--- config.mk ---
export PLATFORM = asap7
export DESIGN_NAME = digit_serial_sub32
export DESIGN_NICKNAME = d
export VERILOG_FILES = /design/src/rtl/digit_serial_sub32.sv
export SDC_FILE = /design/constraint.sdc
export NUM_CORES = 1
export LEC_CHECK = 0
export BUFFER_PORTS_ARGS = -buffer_cell BUFx2_ASAP7_75t_R
export CORE_MARGIN = 1.2
export CORE_UTILIZATION = 30
export CORNER = TC
export CTS_CLUSTER_DIAMETER = 50
export CTS_CLUSTER_SIZE = 12
export DETAILED_ROUTE_END_ITERATION = 8
export PLACE_DENSITY = 0.61
export SLEW_MARGIN = 20
export SYNTH_ARGS = -nofsm -noshare
export SYNTH_HDL_FRONTEND = slang
export SYNTH_SLANG_ARGS = --single-unit
--- constraint.sdc ---
# times in ps, capacitances in fF
create_clock -name clk -period 320 [get_ports clk]
set_input_delay 32 -clock clk [delete_from_list [all_inputs] [get_ports clk]]
set_output_delay 32 -clock clk [all_outputs]
set_load 3 [all_outputs]
--- src/rtl/digit_serial_sub32.sv ---
// Digit-serial subtractor: diff = a - b, one DIGIT_W slice per clock, LSB first,
// borrow carried between slices in a register. Start/busy/done handshake.
module digit_serial_sub32 #(
    parameter int WIDTH   = 32,
    parameter int DIGIT_W = 8
) (
    input  logic             clk,
    input  logic             rst_n,
    input  logic             start,
    input  logic [WIDTH-1:0] a,
    input  logic [WIDTH-1:0] b,
    output logic             busy,
    output logic             done,
    output logic [WIDTH-1:0] diff,
    output logic             bout,
    output logic             ovf
);

    localparam int N     = WIDTH / DIGIT_W;
    localparam int CNT_W = (N > 1) ? $clog2(N) : 1;
    localparam logic [CNT_W-1:0] LAST_SLICE = CNT_W'(N - 1);

    typedef enum logic [1:0] {
        S_IDLE,
        S_RUN,
        S_DONE
    } state_t;

    state_t             r_state;
    logic [WIDTH-1:0]   r_a_sh;
    logic [WIDTH-1:0]   r_b_sh;
    logic [WIDTH-1:0]   r_diff;
    logic [CNT_W-1:0]   r_cnt;
    logic               r_sign_a;
    logic               r_sign_b;
    logic               r_borrow;
    logic               r_busy;
    logic               r_done;
    logic               r_bout;
    logic               r_ovf;

    logic [DIGIT_W:0]   w_sub;
    logic [DIGIT_W-1:0] w_slice;
    logic               w_slice_bo;
    logic               w_accept;

    // Operands are shifted right each RUN edge, so the active slice is always the low digit.
    assign w_sub      = {1'b0, r_a_sh[DIGIT_W-1:0]} - {1'b0, r_b_sh[DIGIT_W-1:0]}
                        - (DIGIT_W + 1)'(r_borrow);
    assign w_slice    = w_sub[DIGIT_W-1:0];
    assign w_slice_bo = w_sub[DIGIT_W];
    assign w_accept   = start && (r_state != S_RUN);

    always_ff @(posedge clk or negedge rst_n) begin
        if (!rst_n) begin
            r_state  <= S_IDLE;
            r_a_sh   <= '0;
            r_b_sh   <= '0;
            r_diff   <= '0;
            r_cnt    <= '0;
            r_sign_a <= 1'b0;
            r_sign_b <= 1'b0;
            r_borrow <= 1'b0;
            r_busy   <= 1'b0;
            r_done   <= 1'b0;
            r_bout   <= 1'b0;
            r_ovf    <= 1'b0;
        end else begin
            case (r_state)
                S_IDLE, S_DONE: begin
                    r_done <= 1'b0;
                    if (w_accept) begin
                        r_a_sh   <= a;
                        r_b_sh   <= b;
                        r_sign_a <= a[WIDTH-1];
                        r_sign_b <= b[WIDTH-1];
                        r_borrow <= 1'b0;
                        r_cnt    <= '0;
                        r_busy   <= 1'b1;
                        r_state  <= S_RUN;
                    end else begin
                        r_state  <= S_IDLE;
                    end
                end
                S_RUN: begin
                    r_diff[int'(r_cnt) * DIGIT_W +: DIGIT_W] <= w_slice;
                    r_a_sh   <= r_a_sh >> DIGIT_W;
                    r_b_sh   <= r_b_sh >> DIGIT_W;
                    r_borrow <= w_slice_bo;
                    r_cnt    <= r_cnt + 1'b1;
                    if (r_cnt == LAST_SLICE) begin
                        r_busy  <= 1'b0;
                        r_done  <= 1'b1;
                        r_bout  <= w_slice_bo;
                        // The top slice being written now carries the result sign bit.
                        r_ovf   <= (r_sign_a ^ r_sign_b) & (w_slice[DIGIT_W-1] ^ r_sign_a);
                        r_state <= S_DONE;
                    end
                end
                default: begin
                    r_state <= S_IDLE;
                    r_busy  <= 1'b0;
                    r_done  <= 1'b0;
                end
            endcase
        end
    end

    assign busy = r_busy;
    assign done = r_done;
    assign diff = r_diff;
    assign bout = r_bout;
    assign ovf  = r_ovf;

endmodule

After elaboration in Yosys (flattened, before gate mapping)
Index checks and enable logic that the tools add are counted.
- $add $sub $neg: 4
- equality and inequality tests: 6
- shift operators: 2
- mux-type cells: 17
- bitwise gates (word level): 3
- reduce and logical (&&, ||, !) cells: 8
- operator list (kind ; number):
    32-bit one-hot mux with 2 select lines ; 2
    32-bit two-way mux ; 2
    5-bit negation with 33-bit output ; 1
    8-bit by 33-bit variable shift with 32-bit output, first input constant ; 1
    8-bit by 33-bit variable part select with 32-bit output ; 1
    32-bit bitwise mux ; 1
    8-bit by 8-bit subtractor with 9-bit output ; 1
    9-bit by 1-bit subtractor with 9-bit output ; 1
    2-bit one-hot mux with 2 select lines ; 2
    2-bit AND reduction ; 4
    1-bit two-way mux ; 6
    2-bit equality test, second input constant ; 2
    2-bit two-way mux ; 2
    2-bit inequality test, second input constant ; 2
    1-bit one-hot mux with 2 select lines ; 2
    2-bit by 1-bit adder with 2-bit output, second input constant ; 1
    2-bit by 1-bit equality test with 1-bit output, second input constant ; 1
    2-bit logical NOT ; 1
    2-bit by 1-bit inequality test with 1-bit output, second input constant ; 1
    2-bit nonzero test ; 1
    2-bit OR reduction ; 1
    1-bit XOR ; 2
    1-bit bitwise AND ; 1
    1-bit logical AND ; 1
- register bits after elaboration: 107
- input bits: 67
- output and inout bits: 36

Depth between registers and ports, before layout
Gate-level depths: netlist of the first run.
- depth in word-level cells: 4
- depth in mapped cells: 9

Worst setup path before layout of the first run
No wires, ideal clock.
- path type: reg-to-reg
- from: register r_b_sh[0]
- to: register r_ovf, in the netlist ovf
- setup time: 20.6 ps
- arrival time: 293.5 ps
- slack: 5.9 ps
- cell stages (with the launch flop): 9
- buffers on the path: 0
- cells stage by stage: DFFASRHQNx1 > FAx1 > INVx1 > FAx1 > MAJx2 > AO32x1 > OR2x2 > AO22x2 > AO221x2
- word-level cells in the longest chain between the ends: 4
- RTL lines (what ; RTL line ; text):
    start, declared ; 31 ; logic [WIDTH-1:0] r_b_sh;
    start signal, assigned ; 88 ; r_b_sh <= r_b_sh >> DIGIT_W;
    8-bit by 8-bit subtractor with 9-bit output ; 48 ; assign w_sub = {1'b0, r_a_sh[DIGIT_W-1:0]} - {1'b0, r_b_sh[DIGIT_W-1:0]}
    9-bit by 1-bit subtractor with 9-bit output ; 49 ; - (DIGIT_W + 1)'(r_borrow);
    1-bit XOR ; 96 ; r_ovf <= (r_sign_a ^ r_sign_b) & (w_slice[DIGIT_W-1] ^ r_sign_a);
    1-bit bitwise AND ; 96 ;
    end signal, assigned ; 96 ;
    end, declared ; 40 ; logic r_ovf;
No other way between the ends.
A chain may end at the register's enable or synchronous reset.

Final worst setup path of the first run
Ends and elaborated chain as after synthesis.

==> impl_metrics.tcl, run 1 <==
set metrics [dict create \
    status "complete, but fails checks" \
    violations "setup timing" \
    yosysSeqAreaShare 0.541 \
    ys_seq_elements 106 \
    gp_congestion 0.522 \
    syn2layout_area_growth_pct 30.6 \
    final_antenna_net_count 0 \
    fp.dieW_um 18.1 \
    cp_data_required_time_ps 371 \
    skew_ps 5.29 \
    first_pass_iters 6 \
    cp.arrival_ps 373 \
    cap_viol_max_count 0 \
    dieArea_um2 329 \
    hpwlAfterDp_um 1180 \
    layout_min_cycle_time_ps 322 \
    drt-total-wl_um 1700 \
    clock_latency_ps 68 \
    rows 57 \
    ctsHtreeMaxLevel 3 \
    grt_max_degree 82 \
    grt_pass1_wl_um 2690 \
    nets 858 \
    crit_path_start_kind "flip-flop" \
    power.leakage_nw 60.2 \
    layout-drive-gt1-share 0.366 \
    synthCells 501 \
    pin_count 103 \
    fin_ws_ps -2.14 \
    yosysWarnings 1 \
    hold_viol 0 \
    hold_path.class "input port to async pin" \
    core-area_um2 241 \
    stdcell_area_um2 96.9 \
    cts-resized-gates 0 \
    overflow 0 \
    critical_path.endpoint_type "flip-flop" \
    grt_pass1_vias 5277 \
    cts_root_buffer "BUFx4" \
    cts_buffers 9 \
    rsz0062_at_grt "yes" \
    postSynthAreaPerCell_um2 0.148 \
    path_class "flip-flop to flip-flop" \
    port_buffers 102 \
    clk_transition_reported_paths_ps 31 \
    synth_flop_cell "DFFASRHQNx1" \
    drv_slew 0 \
    place_area_um2 89.0 \
    die_y_um 18.1 \
    synth_cell_types 33 \
    num_vias 5740 \
    path_max_fanout 5 \
    vias_per_cell 6.32 \
    yosys.area.top_type "DFFASRHQNx1" \
    finalPower_mw 2.23 \
    fmax_mhz 3100 \
    synthArstFlopShare 1.00 \
    fin_hold_ws_ps 7.42 \
    diodes 0 \
    wl_per_cell_um 1.87 \
    synth_area_um2 74.2 \
    worstMarginPinSlew_ps 151 \
    synth_area_leaders "DFFASRHQNx1 (54%), AO32x1 (10%), AO21x1 (7.8%), INVx1 (6.3%), OA21x2 (3.7%)" \
    ir_drop_mv 8.35 \
    drtIter0Drc 234 \
    tritoncts "built" \
    fin_util 0.402 \
    grtUsageTotal 0.0633 \
    final.period_utilization 1.01 \
    cts_sinks 106 \
    p_per_area_nw_per_um2 23000 \
    initial_core_util 0.308 \
    max_slew_margin 0.528 \
    cts_buffer_depth 2 \
    setup_viol 1 \
    drcViolationCount 0 \
    synth_top_area_share 0.541 \
]
## per-layer routing
layer	wire, um	part of all wire	up-vias	GRT usage
M1	-	-	2165	-
M2	694	0.41	3189	0.154
M3	785	0.46	350	0.119
M4	180	0.11	36	0.0256
M5	39	0.023	0	0.0131
M6	0	0	0	0
M7	0	0	-	0
## what timing repair did
item                                    in CTS  in global routing
endpoints found under the hold margin       88                 18
setup buffers                                0                  0
pin swaps                                    4                  7
hold buffers                                79                  6
endpoints found under the setup margin       5                 14
## area by class of cell
class | count | area, um2
tie | 106 | 4.64
tap | 114 | 3.32
fill | 1217 | 144
inverter | 107 | 4.68
multi-input combinational | 255 | 27.0
sequential | 106 | 40.2
clock buffer | 12 | 1.34
timing repair buffer | 204 | 15.4
clock inverter | 4 | 0.423
## registers in the layout (all words and copies together), names as in the netlist
name	cells
r_sign_b	1
r_borrow	1
r_state	2
r_b_sh	32
r_sign_a	1
diff	32
busy	1
ovf	1
bout	1
r_a_sh	32
r_cnt	2
## cells in the final DEF (no fill, tap or decap), types with 2 or more instances in the layout
| cell | instances |
|---|---|
| INVx6 | 2 |
| XOR2x2 | 4 |
| AO32x1 | 66 |
| OA21x2 | 27 |
| BUFx2 | 187 |
| XNOR2x2 | 9 |
| BUFx8 | 2 |
| AND2x2 | 12 |
| FAx1 | 2 |
| OR2x2 | 9 |
| XNOR2x1 | 2 |
| BUFx3 | 15 |
| NOR2x1 | 5 |
| AND3x1 | 2 |
| INVx1 | 107 |
| BUFx4 | 9 |
| AO21x1 | 66 |
| NAND2x1 | 27 |
| DFFASRHQNx1 | 106 |
| BUFx6f | 2 |
| OAI21x1 | 2 |
| OR3x1 | 4 |
| AND4x1 | 2 |
| TIEHIx1 | 106 |
| MAJx2 | 2 |
| OR5x2 | 2 |
## final timing paths
kind / cells after the start / slack, ps / from / end
max: 8 / -2 / r_b_sh[0]$_DFFE_PN0P_ / ovf$_DFFE_PN0P_
min reg2reg: 2 / 67 / r_a_sh[29]$_DFFE_PN0P_ / r_a_sh[29]$_DFFE_PN0P_
min in group clk: 2 / 8 / start / r_b_sh[30]$_DFFE_PN0P_
max reg2reg: 8 / -2 / r_b_sh[0]$_DFFE_PN0P_ / ovf$_DFFE_PN0P_
min: 4 / 7 / rst_n / diff[25]$_DFFE_PN0P_
max in group asynchronous: 4 / 256 / rst_n / r_a_sh[13]$_DFFE_PN0P_
## synthesized netlist by cell type, types with 2 or more instances
master,n
AND2x2,12
XNOR2x2,9
DFFASRHQNx1,106
XOR2x2,4
MAJx2,2
OAI21x1,2
AND3x1,2
OA21x2,27
INVx1,107
OR5x2,2
NOR2x1,5
OR3x1,4
OR2x2,9
AO21x1,66
FAx1,2
XNOR2x1,2
NAND2x1,27
AO32x1,66
AND4x1,2
BUFx2,32
## critical path: stages, from the launching register on
cell	delay, ps
DFFASRHQNx1	74
FAx1	30
INVx1	18
FAx1	32
MAJx2	35
AO32x1	31
OR2x2	26
AO22x2	28
AO221x2	31
## report_power, final
| group | internal (mW) | switching [mW] |
|---|---|---|
| registers | 0.633 | 0.0991 |
| clock network | 0.0830 | 0.136 |
| logic | 0.618 | 0.656 |
## logic make-up (layout without fill, tap and decap cells)
group                      Yosys count  count (layout)  synth area share
and+or+nand+nor                     67              67            0.0823
adders and majority gates            4               4           0.00904
AOI/OAI and AO/OA                  169             169             0.239
buffers and inverters              139             327            0.0945
other                                1             106          0.000589
xor gates and xnor gates            15              15            0.0328
DFF                                106             106             0.541
## per-stage QoR
step                TNS, ps  setup WS, ps  std cells
floorplan                 0          5.89        606
global placement          0          3.49        807
detailed placement        0        0.0744        807
CTS                   -7.14         -4.38        902
global route           -118         -15.0        908
finish                -2.14         -2.14        908
No activity file was read; power rests on OpenSTA's default activity.
==> inputs of run 2 (changes only) <==
--- a/config.mk
+++ b/config.mk
@@ -12,7 +12,7 @@
 export CTS_CLUSTER_DIAMETER = 50
 export CTS_CLUSTER_SIZE = 12
 export DETAILED_ROUTE_END_ITERATION = 8
-export PLACE_DENSITY = 0.61
+export PLACE_DENSITY = 0.57
 export SLEW_MARGIN = 20
 export SYNTH_ARGS = -nofsm -noshare
 export SYNTH_HDL_FRONTEND = slang
==> impl_metrics.tcl, run 2 (synthesis results as in run 1) <==
set metrics [dict create \
    status "complete, but fails checks" \
    violations "setup timing" \
    cts_sinks 106 \
    rsz0062_at_grt "yes" \
    initial_core_util 0.308 \
    tns_ps -2.26 \
    syn2layout_area_growth_pct 30.9 \
    fill_cells 1245 \
    path_delay_family "adder cells" \
    cp.arrival_ps 373 \
    switchingPower_uw 891 \
    overflow 0 \
    layout-drive-gt1-share 0.367 \
    crit_slowest_cell "DFFASRHQNx1" \
    worstMarginPinSlew_ps 161 \
    grt_pass1_vias 5328 \
    core-area_um2 241 \
    path_class "flip-flop to flip-flop" \
    cts_root_buffer "BUFx4" \
    port_buffers 102 \
    vias_per_cell 6.29 \
    gp_congestion 0.530 \
    tritoncts "built" \
    layout_min_cycle_time_ps 322 \
    intPower_mw 1.34 \
    hpwlAfterDp_um 1180 \
    path_max_fanout 5 \
    cts-resized-gates 0 \
    final_cells 909 \
    seq_power_share 0.328 \
    dieArea_um2 329 \
    drtIter0Drc 172 \
    skew_ps 5.20 \
    fp.dieW_um 18.1 \
    pin_count 103 \
    cap_viol_max_count 0 \
    hold_path.class "input port to flip-flop" \
    stdcell_area_um2 97.2 \
    fmax_mhz 3100 \
    clk_transition_reported_paths_ps 32 \
    diodes 0 \
    crit_path_start_kind "flip-flop" \
    drt-total-wl_um 1690 \
    placed_cells 809 \
    nets 859 \
    grt_pass1_wl_um 2660 \
    cp_cell_sequence "FAx1 > INVx1 > FAx1 > MAJx2 > AO32x1 > OR2x2 > AO22x2 > AO221x2" \
    ir_drop_mv 7.73 \
    die_y_um 18.1 \
    cp_data_required_time_ps 370 \
    power.leakage_nw 60.2 \
    path_common_cell "FAx1" \
    cpPeakStageDelay_ps 74 \
    critical_path.endpoint_type "flip-flop" \
    place_area_um2 89.1 \
    max_slew_margin 0.496 \
    clockPowerShare 0.099 \
    pwr-share-comb 0.573 \
    cts_setup_buffers 0 \
    seq_area_um2 40.2 \
    num_vias 5721 \
    first_pass_iters 4 \
    setup_viol 1 \
    cts_buffers 9 \
    cp_num_buf_inv 1 \
    ctsHtreeMaxLevel 3 \
    hold_viol 0 \
    rows 57 \
    finalPower_mw 2.23 \
    multi_input_area_um2 27.0 \
    final_antenna_net_count 0 \
    grtUsageTotal 0.0627 \
    drcViolationCount 0 \
    cts_buffer_depth 2 \
    layout_common_cells "BUFx2 (186), INVx1 (107), DFFASRHQNx1 (106), TIEHIx1 (106)" \
    wl_per_cell_um 1.86 \
    final.period_utilization 1.01 \
    swShare 0.400 \
    fin_ws_ps -2.26 \
    clock_latency_ps 68 \
    drv_slew 0 \
    p_per_area_nw_per_um2 22900 \
    final_common_cell "BUFx2" \
    grt_max_degree 50 \
]
[run 2: layout make-up]
cell class / instances / area share
Clock buffer: 12 / 0.0141
Multi-Input combinational cell: 255 / 0.278
Tie cell: 106 / 0.0477
Inverter: 107 / 0.0482
Clock inverter: 4 / 0.00615
Tap cell: 114 / 0.0342
Sequential cell: 106 / 0.414
Timing Repair Buffer: 205 / 0.159
[run 2: worst min-delay path, stage by stage]
cell	delay [ps]
BUFx2	15
BUFx2	19
AO32x1	25
[run 2: stage by stage]
stage | util | hold slack (ps) | setup slack, ps
after floorplan | - | 10.8 | 5.89
after global placement | 0.370 | 57.6 | 2.05
after detailed placement | 0.370 | 58.3 | -0.166
after CTS | 0.401 | 0.566 | -4.34
after global routing | 0.403 | 0.291 | -17.1
final | 0.403 | 4.13 | -2.26
[run 2: worst paths after layout]
| kind | cells past startpoint | slack, ps | to | startpoint |
|---|---|---|---|---|
| setup / recovery | 8 | -2 | ovf$_DFFE_PN0P_ | r_b_sh[0]$_DFFE_PN0P_ |
| max in group asynchronous | 4 | 206 | r_b_sh[13]$_DFFE_PN0P_ | rst_n |
| setup reg to reg | 8 | -2 | ovf$_DFFE_PN0P_ | r_b_sh[0]$_DFFE_PN0P_ |
| min in group asynchronous | 3 | 5 | r_a_sh[3]$_DFFE_PN0P_ | rst_n |
| hold reg to reg | 2 | 66 | r_b_sh[26]$_DFFE_PN0P_ | r_b_sh[26]$_DFFE_PN0P_ |
| hold / removal | 3 | 4 | r_a_sh[31]$_DFFE_PN0P_ | a[31] |
[run 2: repair_timing]
item / in CTS / in global routing
endpoints found under the hold margin: 102 / 6
endpoints found under the setup margin: 5 / 14
hold buffers: 78 / 6
pin swaps: 3 / 6
[run 2: routing by layer]
metal / wire [um] / global-route usage / vias to the layer above
M1: - / - / 2166
M2: 694 / 0.150 / 3193
M3: 781 / 0.120 / 320
M4: 172 / 0.0239 / 42
M5: 42 / 0.0146 / 0
M6: 0 / 0 / 0
M7: 0 / 0 / -
[run 2: power groups by stage]
stage | Combinational (mW) | Clock (mW) | Sequential [mW]
detailed placement | 1.27 | 0 | 0.746
global placement | 1.26 | 0 | 0.745
CTS | 1.29 | 0.224 | 0.732
floorplan | 1.04 | 0 | 0.735
finish | 1.28 | 0.220 | 0.731
global route | 1.35 | 0.234 | 0.742
==> inputs of run 3 (changes only) <==
--- a/config.mk
+++ b/config.mk
@@ -5,6 +5,7 @@
 export SDC_FILE = /design/constraint.sdc
 export NUM_CORES = 1
 export LEC_CHECK = 0
+export ABC_AREA = 1
 export BUFFER_PORTS_ARGS = -buffer_cell BUFx2_ASAP7_75t_R
 export CORE_MARGIN = 1.2
 export CORE_UTILIZATION = 30
@@ -12,7 +13,6 @@
 export CTS_CLUSTER_DIAMETER = 50
 export CTS_CLUSTER_SIZE = 12
 export DETAILED_ROUTE_END_ITERATION = 8
-export PLACE_DENSITY = 0.57
 export SLEW_MARGIN = 20
 export SYNTH_ARGS = -nofsm -noshare
 export SYNTH_HDL_FRONTEND = slang
==> impl_metrics.tcl, run 3 <==
set metrics [dict create \
    wl_per_cell_um 1.86 \
    grt_pass1_vias 5209 \
    dieArea_um2 331 \
    cp_cell_sequence "FAx1 > INVx1 > FAx1 > NOR2x1 > OAI21x1 > AOI21x1 > AOI21x1 > XOR2x2 > NAND2x1 > OA21x2" \
    fill_cells 1223 \
    hpwlAfterDp_um 1180 \
    crit_slowest_cell "DFFASRHQNx1" \
    synth_cell_types 23 \
    diodes 0 \
    clk_transition_reported_paths_ps 32 \
    skew_ps 5.65 \
    finalPower_mw 2.19 \
    gp_congestion 0.537 \
    cts_buffers 9 \
    setup_viol 2 \
    layout_min_cycle_time_ps 322 \
    synthArstFlopShare 1.00 \
    fp.dieW_um 18.2 \
    ys_top_cells_by_count "INVx1 (109), DFFASRHQNx1 (106), AND3x1 (54)" \
    rows 57 \
    vias_per_cell 6.27 \
    drv_slew 0 \
    worstMarginPinSlew_ps 204 \
    pin_count 103 \
    drcViolationCount 0 \
    reg2reg_to "diff[7]$_DFFE_PN0P_" \
    ir_drop_mv 8.02 \
    fin_hold_ws_ps 7.86 \
    drtIter0Drc 197 \
    cts-resized-gates 0 \
    cp.arrival_ps 372 \
    ctsHtreeMaxLevel 3 \
    final_antenna_net_count 0 \
    cts_root_buffer "BUFx4" \
    fin_util 0.402 \
    crit_path_start_kind "flip-flop" \
    cts_buffer_depth 2 \
    tritoncts "built" \
    final_cells 906 \
    layout-drive-gt1-share 0.324 \
    yosysWarnings 1 \
    ys_seq_elements 106 \
    grt_pass1_wl_um 2620 \
    postSynthAreaPerCell_um2 0.148 \
    max_slew_margin 0.363 \
    hold_viol 0 \
    num_vias 5682 \
    layout_common_cells "BUFx2 (185), INVx1 (108), DFFASRHQNx1 (106), TIEHIx1 (106), AND3x1 (54)" \
    yosysSeqAreaShare 0.537 \
    r2r_start "r_b_sh[0]$_DFFE_PN0P_" \
    r2r_setup_slack_ps -2 \
    cts_sinks 106 \
    p_per_area_nw_per_um2 22500 \
    path_max_fanout 6 \
    final.period_utilization 1.01 \
    first_pass_iters 4 \
    hold_path.class "input port to async pin" \
    fmax_mhz 3100 \
    cpPeakStageDelay_ps 75 \
    core-area_um2 242 \
    multi_input_area_um2 27.1 \
    synthCells 505 \
    post-place-ws_ps -3.59 \
    fin_ws_ps -2.39 \
    grtUsageTotal 0.0621 \
    power.leakage_nw 58.1 \
    status "complete, but fails checks" \
    nets 856 \
    path_class "flip-flop to flip-flop" \
    yosys.area.top_type "DFFASRHQNx1" \
    violations "setup timing" \
    drt-total-wl_um 1680 \
    synth_area_um2 74.8 \
    initial_core_util 0.309 \
    placed_cells 807 \
    final_common_cell "BUFx2" \
    synth_area_leaders "DFFASRHQNx1 (54%), AO221x1 (9.4%), INVx1 (6.4%), AND3x1 (6.3%), NOR2x1 (4.0%)" \
    overflow 0 \
    seq_area_um2 40.2 \
    synth_flop_cell "DFFASRHQNx1" \
    die_y_um 18.2 \
    synth.most_common_cell "INVx1" \
    synth_top_area_share 0.537 \
    critical_path.endpoint_type "flip-flop" \
    port_buffers 102 \
    syn2layout_area_growth_pct 30.0 \
    reg2reg_depth 10 \
    cp_data_required_time_ps 370 \
    grt_max_degree 66 \
    clock_latency_ps 68 \
    cap_viol_max_count 0 \
    rsz0062_at_grt "yes" \
]
run 3: cell types whose count changed after synthesis, moves of 3 or more:
cell and delta:
OA21x2 -10, AND2x2 -3, NAND2x1 -6, OAI21x1 +4, XNOR2x2 -4, OR2x2 -9, AO32x1 -51, INVx2 +4
NOR2x1 +29, AOI21x1 +7, AND3x1 +52, AO221x1 +48, AO21x1 -43
run 3: cells by family after synthesis:
kind of cell | Yosys count | share of synthesized area
buf+inv | 146 | 0.0994
simple gates | 122 | 0.144
compound gates | 117 | 0.189
flops | 106 | 0.537
xor+xnor | 11 | 0.0240
fa+ha+maj | 2 | 0.00546
other cells | 1 | 0.000585
run 3: per-stage QoR:
step / instance area, um2 / TNS, ps
2_1_floorplan: 79.4 / -4.65
3_3_place_gp: 89.2 / 0
3_5_place_dp: 89.2 / -6.85
4_1_cts: 97.3 / -14.4
5_1_grt: 97.2 / -98.6
6_report: 97.2 / -3.49
run 3: repair_timing:
item                       CTS  global route
setup endpoints to repair    5            15
pin swaps                    4             4
setup buffers                2             0
hold buffers                82             0
hold endpoints to repair   103             0
run 3: worst max path at each step:
| stage | start | end | slack (ps) | cells after the start |
|---|---|---|---|---|
| after floorplan | r_b_sh[0]$_DFFE_PN0P_ | ovf$_DFFE_PN0P_ | -3 | 10 |
| after detailed placement | r_b_sh[0]$_DFFE_PN0P_ | diff[7]$_DFFE_PN0P_ | -4 | 10 |
| after global routing | r_b_sh[0]$_DFFE_PN0P_ | diff[7]$_DFFE_PN0P_ | -18 | 10 |
| after CTS | r_b_sh[0]$_DFFE_PN0P_ | diff[7]$_DFFE_PN0P_ | -4 | 10 |
| after global placement | r_b_sh[0]$_DFFE_PN0P_ | diff[7]$_DFFE_PN0P_ | 2 | 10 |
| final | r_b_sh[0]$_DFFE_PN0P_ | diff[7]$_DFFE_PN0P_ | -2 | 10 |
run 3: layout make-up:
class                           count  area share
Inverter                          113      0.0516
Clock buffer                       12      0.0131
Clock inverter                      4     0.00630
Tie cell                          106      0.0477
Multi-Input combinational cell    252       0.279
Sequential cell                   106       0.413
Tap cell                          114      0.0342
Timing Repair Buffer              199       0.155
run 3: power breakdown:
group / internal, mW / switching, mW / leakage, nW
registers: 0.637 / 0.0846 / 18.0
clock network: 0.0781 / 0.134 / 2.02
logic: 0.544 / 0.709 / 38.1
run 3: worst max-delay path, delay by kind of cell (launching register included):
kind	cells	cell delay, ps
flops	1	75
buf+inv	1	18
simple gates	2	38
xor+xnor	1	39
compound gates	4	74
fa+ha+maj	2	60
run 3: metal layers:
layer  vias up  track usage  wire length (um)  part of all wire
M1        2123            -                 -                 -
M2        3181        0.145               654              0.39
M3         317        0.122               812              0.48
M4          61       0.0206               151             0.090
M5           0       0.0176                64             0.038
M6           0            0                 0                 0
M7           -            0                 0                 0
